[config.mk]
export PLATFORM = ihp-sg13g2
export DESIGN_NAME = pc_fetch_unit
export DESIGN_NICKNAME = d
export VERILOG_FILES = /design/src/rtl/pc_fetch_unit.sv
export SDC_FILE = /design/constraint.sdc
export NUM_CORES = 1
export LEC_CHECK = 0
export ABC_AREA = 1
export BUFFER_PORTS_ARGS = -buffer_cell sg13g2_buf_2
export CAP_MARGIN = 10
export CORE_ASPECT_RATIO = 0.6
export CORE_MARGIN = 20
export CORE_UTILIZATION = 55
export DETAILED_ROUTE_END_ITERATION = 16
export PLACE_DENSITY = 0.87
export SYNTH_ARGS = -nofsm -noshare
export SYNTH_HDL_FRONTEND = slang
export SYNTH_SLANG_ARGS = --single-unit
[constraint.sdc]
create_clock -name clk -period 3.9 [get_ports clk]
set_input_delay 0.39 -clock clk [delete_from_list [all_inputs] [get_ports clk]]
set_output_delay 0.39 -clock clk [all_outputs]
set_load 0.1 [all_outputs]
[src/rtl/pc_fetch_unit.sv]
// pc_fetch_unit: instruction-fetch stage of the MIPS32 SOC.
// Holds the architectural PC, drives it to the PC decoder as virtualPC, and
// registers the combinationally read instruction word into the IF/ID register.
// Next PC is PC+4, a branch target or a jump target; jump wins over branch.
// An invalid-PC fetch moves the block into HALT, which only reset leaves.
//
// Optional feature macro: DELAY_SLOT_EN
//   defined   : on a redirect the word at the current PC is kept as the delay
//               slot, and a fault on that fetch wins over the redirect.
//   undefined : on a redirect the current fetch is squashed (bubble), and an
//               invalidPC in the same cycle is ignored.
//
// Flow control: stall is a hold request from decode. While stall=1 in RUN,
// every register holds and branch/jump/invalidPC are not looked at; the
// producer keeps any redirect asserted until the cycle where stall=0.
// dbg_state_o exposes the FSM state (0 = RUN, 1 = HALT).
module pc_fetch_unit #(
  parameter logic [31:0] RESET_PC = 32'h0040_0000
) (
  input  logic        clk,
  input  logic        rst_n,
  input  logic        stall,
  input  logic        branchTaken,
  input  logic [31:0] branchTarget,
  input  logic        jumpTaken,
  input  logic [31:0] jumpTarget,
  input  logic        invalidPC,
  input  logic [31:0] instrIn,
  output logic [31:0] virtualPC,
  output logic [31:0] instrOut,
  output logic [31:0] fetchPC,
  output logic [31:0] pcPlus4,
  output logic        instrValid,
  output logic        halted,
  output logic [31:0] faultPC,
  output logic        dbg_state_o
);

  typedef enum logic {
    RUN  = 1'b0,
    HALT = 1'b1
  } state_t;

  state_t      state_q, state_d;
  logic [31:0] pc_q, pc_d;
  logic [31:0] instr_q, instr_d;
  logic [31:0] fetch_pc_q, fetch_pc_d;
  logic [31:0] pc_plus4_q, pc_plus4_d;
  logic        valid_q, valid_d;
  logic        halted_q, halted_d;
  logic [31:0] fault_pc_q, fault_pc_d;

  logic        redirect;
  logic [31:0] redirect_target;
  logic [31:0] seq_pc;
  logic        fault;

  // Redirect selection: jump has priority, target forced to a word boundary.
  always_comb begin
    redirect        = jumpTaken | branchTaken;
    redirect_target = (jumpTaken ? jumpTarget : branchTarget) & ~32'h0000_0003;
    seq_pc          = pc_q + 32'd4;
`ifdef DELAY_SLOT_EN
    fault           = invalidPC;
`else
    fault           = invalidPC & ~redirect;
`endif
  end

  // Next-state and register update logic; everything holds by default.
  always_comb begin
    state_d    = state_q;
    pc_d       = pc_q;
    instr_d    = instr_q;
    fetch_pc_d = fetch_pc_q;
    pc_plus4_d = pc_plus4_q;
    valid_d    = valid_q;
    halted_d   = halted_q;
    fault_pc_d = fault_pc_q;

    case (state_q)
      RUN: begin
        if (!stall) begin
          if (fault) begin
            fault_pc_d = pc_q;
            halted_d   = 1'b1;
            valid_d    = 1'b0;
            state_d    = HALT;
          end else if (redirect) begin
            pc_d = redirect_target;
`ifdef DELAY_SLOT_EN
            instr_d    = instrIn;
            fetch_pc_d = pc_q;
            pc_plus4_d = seq_pc;
            valid_d    = 1'b1;
`else
            valid_d    = 1'b0;
`endif
          end else begin
            instr_d    = instrIn;
            fetch_pc_d = pc_q;
            pc_plus4_d = seq_pc;
            valid_d    = 1'b1;
            pc_d       = seq_pc;
          end
        end
      end
      HALT: begin
        // Frozen until reset.
      end
      default: state_d = RUN;
    endcase
  end

  // State and datapath registers with synchronous active-low reset.
  always_ff @(posedge clk) begin
    if (!rst_n) begin
      state_q    <= RUN;
      pc_q       <= RESET_PC;
      instr_q    <= 32'd0;
      fetch_pc_q <= 32'd0;
      pc_plus4_q <= 32'd0;
      valid_q    <= 1'b0;
      halted_q   <= 1'b0;
      fault_pc_q <= 32'd0;
    end else begin
      state_q    <= state_d;
      pc_q       <= pc_d;
      instr_q    <= instr_d;
      fetch_pc_q <= fetch_pc_d;
      pc_plus4_q <= pc_plus4_d;
      valid_q    <= valid_d;
      halted_q   <= halted_d;
      fault_pc_q <= fault_pc_d;
    end
  end

  assign virtualPC   = pc_q;
  assign instrOut    = instr_q;
  assign fetchPC     = fetch_pc_q;
  assign pcPlus4     = pc_plus4_q;
  assign instrValid  = valid_q;
  assign halted      = halted_q;
  assign faultPC     = fault_pc_q;
  assign dbg_state_o = (state_q == HALT);

endmodule

==> run_results.csv <==
group,metric,value,unit
synth,synth_warnings,1,
clock_tree,tritoncts,"done",
floorplan,die_h,159,um
synth,synth_area_leaders,"dfrbpq_1 (58%), a21oi_1 (9.4%), o21ai_1 (8.9%), a221oi_1 (5.8%), inv_1 (5.4%)",
floorplan,die_x,239,um
timing,tightest_slew,0.305,ns
timing,drv_fanout,1,
floorplan,n_tap_cell,0,
route,metal4WireLength,1590,um
timing,final_hold_viol_count,0,
timing,relSlewSlack,0.878,
global_routing,grt_usage,0.122,
synth,ys_seq_elements,155,
clock_tree,ctsResizeCount,0,
place,numPortBuffers,252,
power_and_ir_drop,power.leakage,416,nW
timing,skew,0.00714,ns
route,vias,7094,
route,totalWireLength,35600,um
timing,finalSetupTns,0,ns
timing,fmax,0.293,GHz
floorplan,rows,30,
critical_path,worstPathRequired,4.13,ns
critical_path,endpoint_kind,"flop",
cells_and_area,layout.nets,1358,
timing,setup_viol,0,
route,routed.top_layer,"Metal4",
floorplan,start_util,0.580,
floorplan,dieArea,38000,um2
route,wl_metal3,15300,um
route,ant_nets,0,
timing,holdWs,0.233,ns
clock_tree,path_clk_slew,0.03,ns
place,dp_hpwl,27300,um
flow_run,max_cap_viol_count,0,
global_routing,antenna_found_initial,0,
synth,ys.flop_type,"dfrbpq_1",
global_routing,grt_pass1_vias,7169,
critical_path,worstRegToRegCells,14,
cells_and_area,antenna_cells,0,
route,first_iter_violations,410,
clock_tree,numCtsBuffers,49,
critical_path,r2r_slack,0.49,ns
synth,ys_seq_area_frac,0.583,
route,drc_errors,0,
floorplan,io-pin-count,265,
clock_tree,clock_sinks,155,
outcome,outcome,"complete, but fails checks",
timing,period_needed,3.41,ns
synth,yosysTopAreaCell,"dfrbpq_1",
synth,synth_cell_types,24,
critical_path,startpoint_type,"flop",
critical_path,reg2reg_from,"virtualPC[2]",
clock_tree,cts-root-buf,"buf_8",
cells_and_area,drive_gt1_frac,0.245,
place,gp_congestion,0.587,
clock_tree,post-cts-setup-buffer-count,0,
clock_tree,cts_hold_buf,0,
synth,synth_common_cells,"dfrbpq_1 (155), a21oi_1 (135), inv_1 (129)",
global_routing,grt_max_degree,17,
critical_path,rr_endpoint,"virtualPC[31]",
power_and_ir_drop,power.density,253,nW/um2
timing,rsz0062_at_grt,"no",
cells_and_area,fin_util,0.803,
route,viasPerCell,5.63,
critical_path,crit_start,"virtualPC[2]",
hold_path,hold_path_class,"in -> reg",
synth,syn_avg_cell_area,16.7,um2
critical_path,endpoint,"virtualPC[31]",
route,metal2_length,18700,um
floorplan,fp.coreArea,22500,um2
timing,min_period_over_period,0.876,
route,dr.pass1.iters,4,
synth,synth_top_area_share,0.583,
cells_and_area,syn_to_final_growth,38.6,%
global_routing,overflow,0,
synth,syn_inst,779,
critical_path,path_max_fanout,8,
route,avgRoutedWirePerCell,28.3,um
synth,syn-cell-area,13000,um2
critical_path,critPathKind,"reg -> reg",
clock_tree,cts-htree-levels,5,
clock_tree,cts_buffer_depth,3,
clock_tree,insertion_delay,0.36,ns
timing,slew_violations,0,
hold_path,whs_path_depth,3,
hold_path,min_from,"instrIn[17]",
power_and_ir_drop,peakVddDrop,9660,uV
power_and_ir_drop,p_total,4.57,mW
synth,yosysMostFrequentCell,"dfrbpq_1",
global_routing,grt_pass1_wl,53600,um
outcome,violations,"fanout limit",
critical_path,crit_arrival,3.65,ns
## kinds of logic (layout without fill, tap and decap cells)
logic type	Yosys count	count (layout)	synth area share
flops	155	155	0.583
compound gates	317	317	0.243
buf+inv	202	521	0.0984
simple gates	84	84	0.0537
xor+xnor	19	19	0.0212
other cells	2	163	0.00111
## critical path: stages (launching register included)
cell and delay, ns:
dfrbpq_1 0.29, nand3_1 0.22, nor3_2 0.18, nand4_1 0.25
nor3_2 0.21, nand4_1 0.32, nor3_2 0.24, nand4_1 0.28
nor3_2 0.24, nand4_1 0.32, nor3_2 0.26, nand3_1 0.22
nand2_2 0.07, nand3_1 0.10, a21oi_2 0.08
## stage by stage
step,std cells,instance area [um2],setup slack (ns)
6_report,1259,18100,0.485
5_1_grt,1259,18100,0.207
4_1_cts,1259,18100,0.566
3_5_place_dp,1205,16500,0.698
3_3_place_gp,1205,16500,0.932
2_1_floorplan,940,14200,1.01
## where the power goes
part / switching, mW / internal [mW]
clock network: 0.552 / 1.22
logic: 0.412 / 0.111
registers: 0.0406 / 2.24
## area by class of cell
class,instances,area (um2)
timing repair buffer,338,2910
sequential,155,7590
tie,163,1180
inverter,129,702
multi-input combinational,420,4140
clock buffer,49,1500
clock inverter,5,27.2
fill,862,4420
## per-layer routing
layer | track usage | vias to the layer above
Metal4 | 0.00686 | 0
Metal3 | 0.189 | 270
Metal2 | 0.304 | 3262
Metal1 | - | 3562
Metal5 | 0 | -
## worst min-delay path by stage
stage              endpoint
2_1_floorplan   dbg_state_o
3_3_place_gp    fetchPC[30]
3_5_place_dp   instrOut[31]
4_1_cts        instrOut[31]
5_1_grt        instrOut[23]
6_report       instrOut[17]
## registers in the layout (all words and copies together), names as in the netlist
register     count
dbg_state_o      1
halted           1
virtualPC       30
fetchPC         30
instrValid       1
instrOut        32
faultPC         30
pcPlus4         30
## layout by cell type, fill, tap and decap left out, drive strengths merged, types with 2 or more instances in the layout
cell,instances
nor2,22
tielo,8
inv,134
nand2b,3
xnor2,18
o21ai,128
a221oi,52
buf,387
a21oi,136
tiehi,155
nand4,5
nand2,39
dfrbpq,155
nor3,6
nor2b,2
nand3,6
Note: power is estimated with default switching activity, not from simulation.
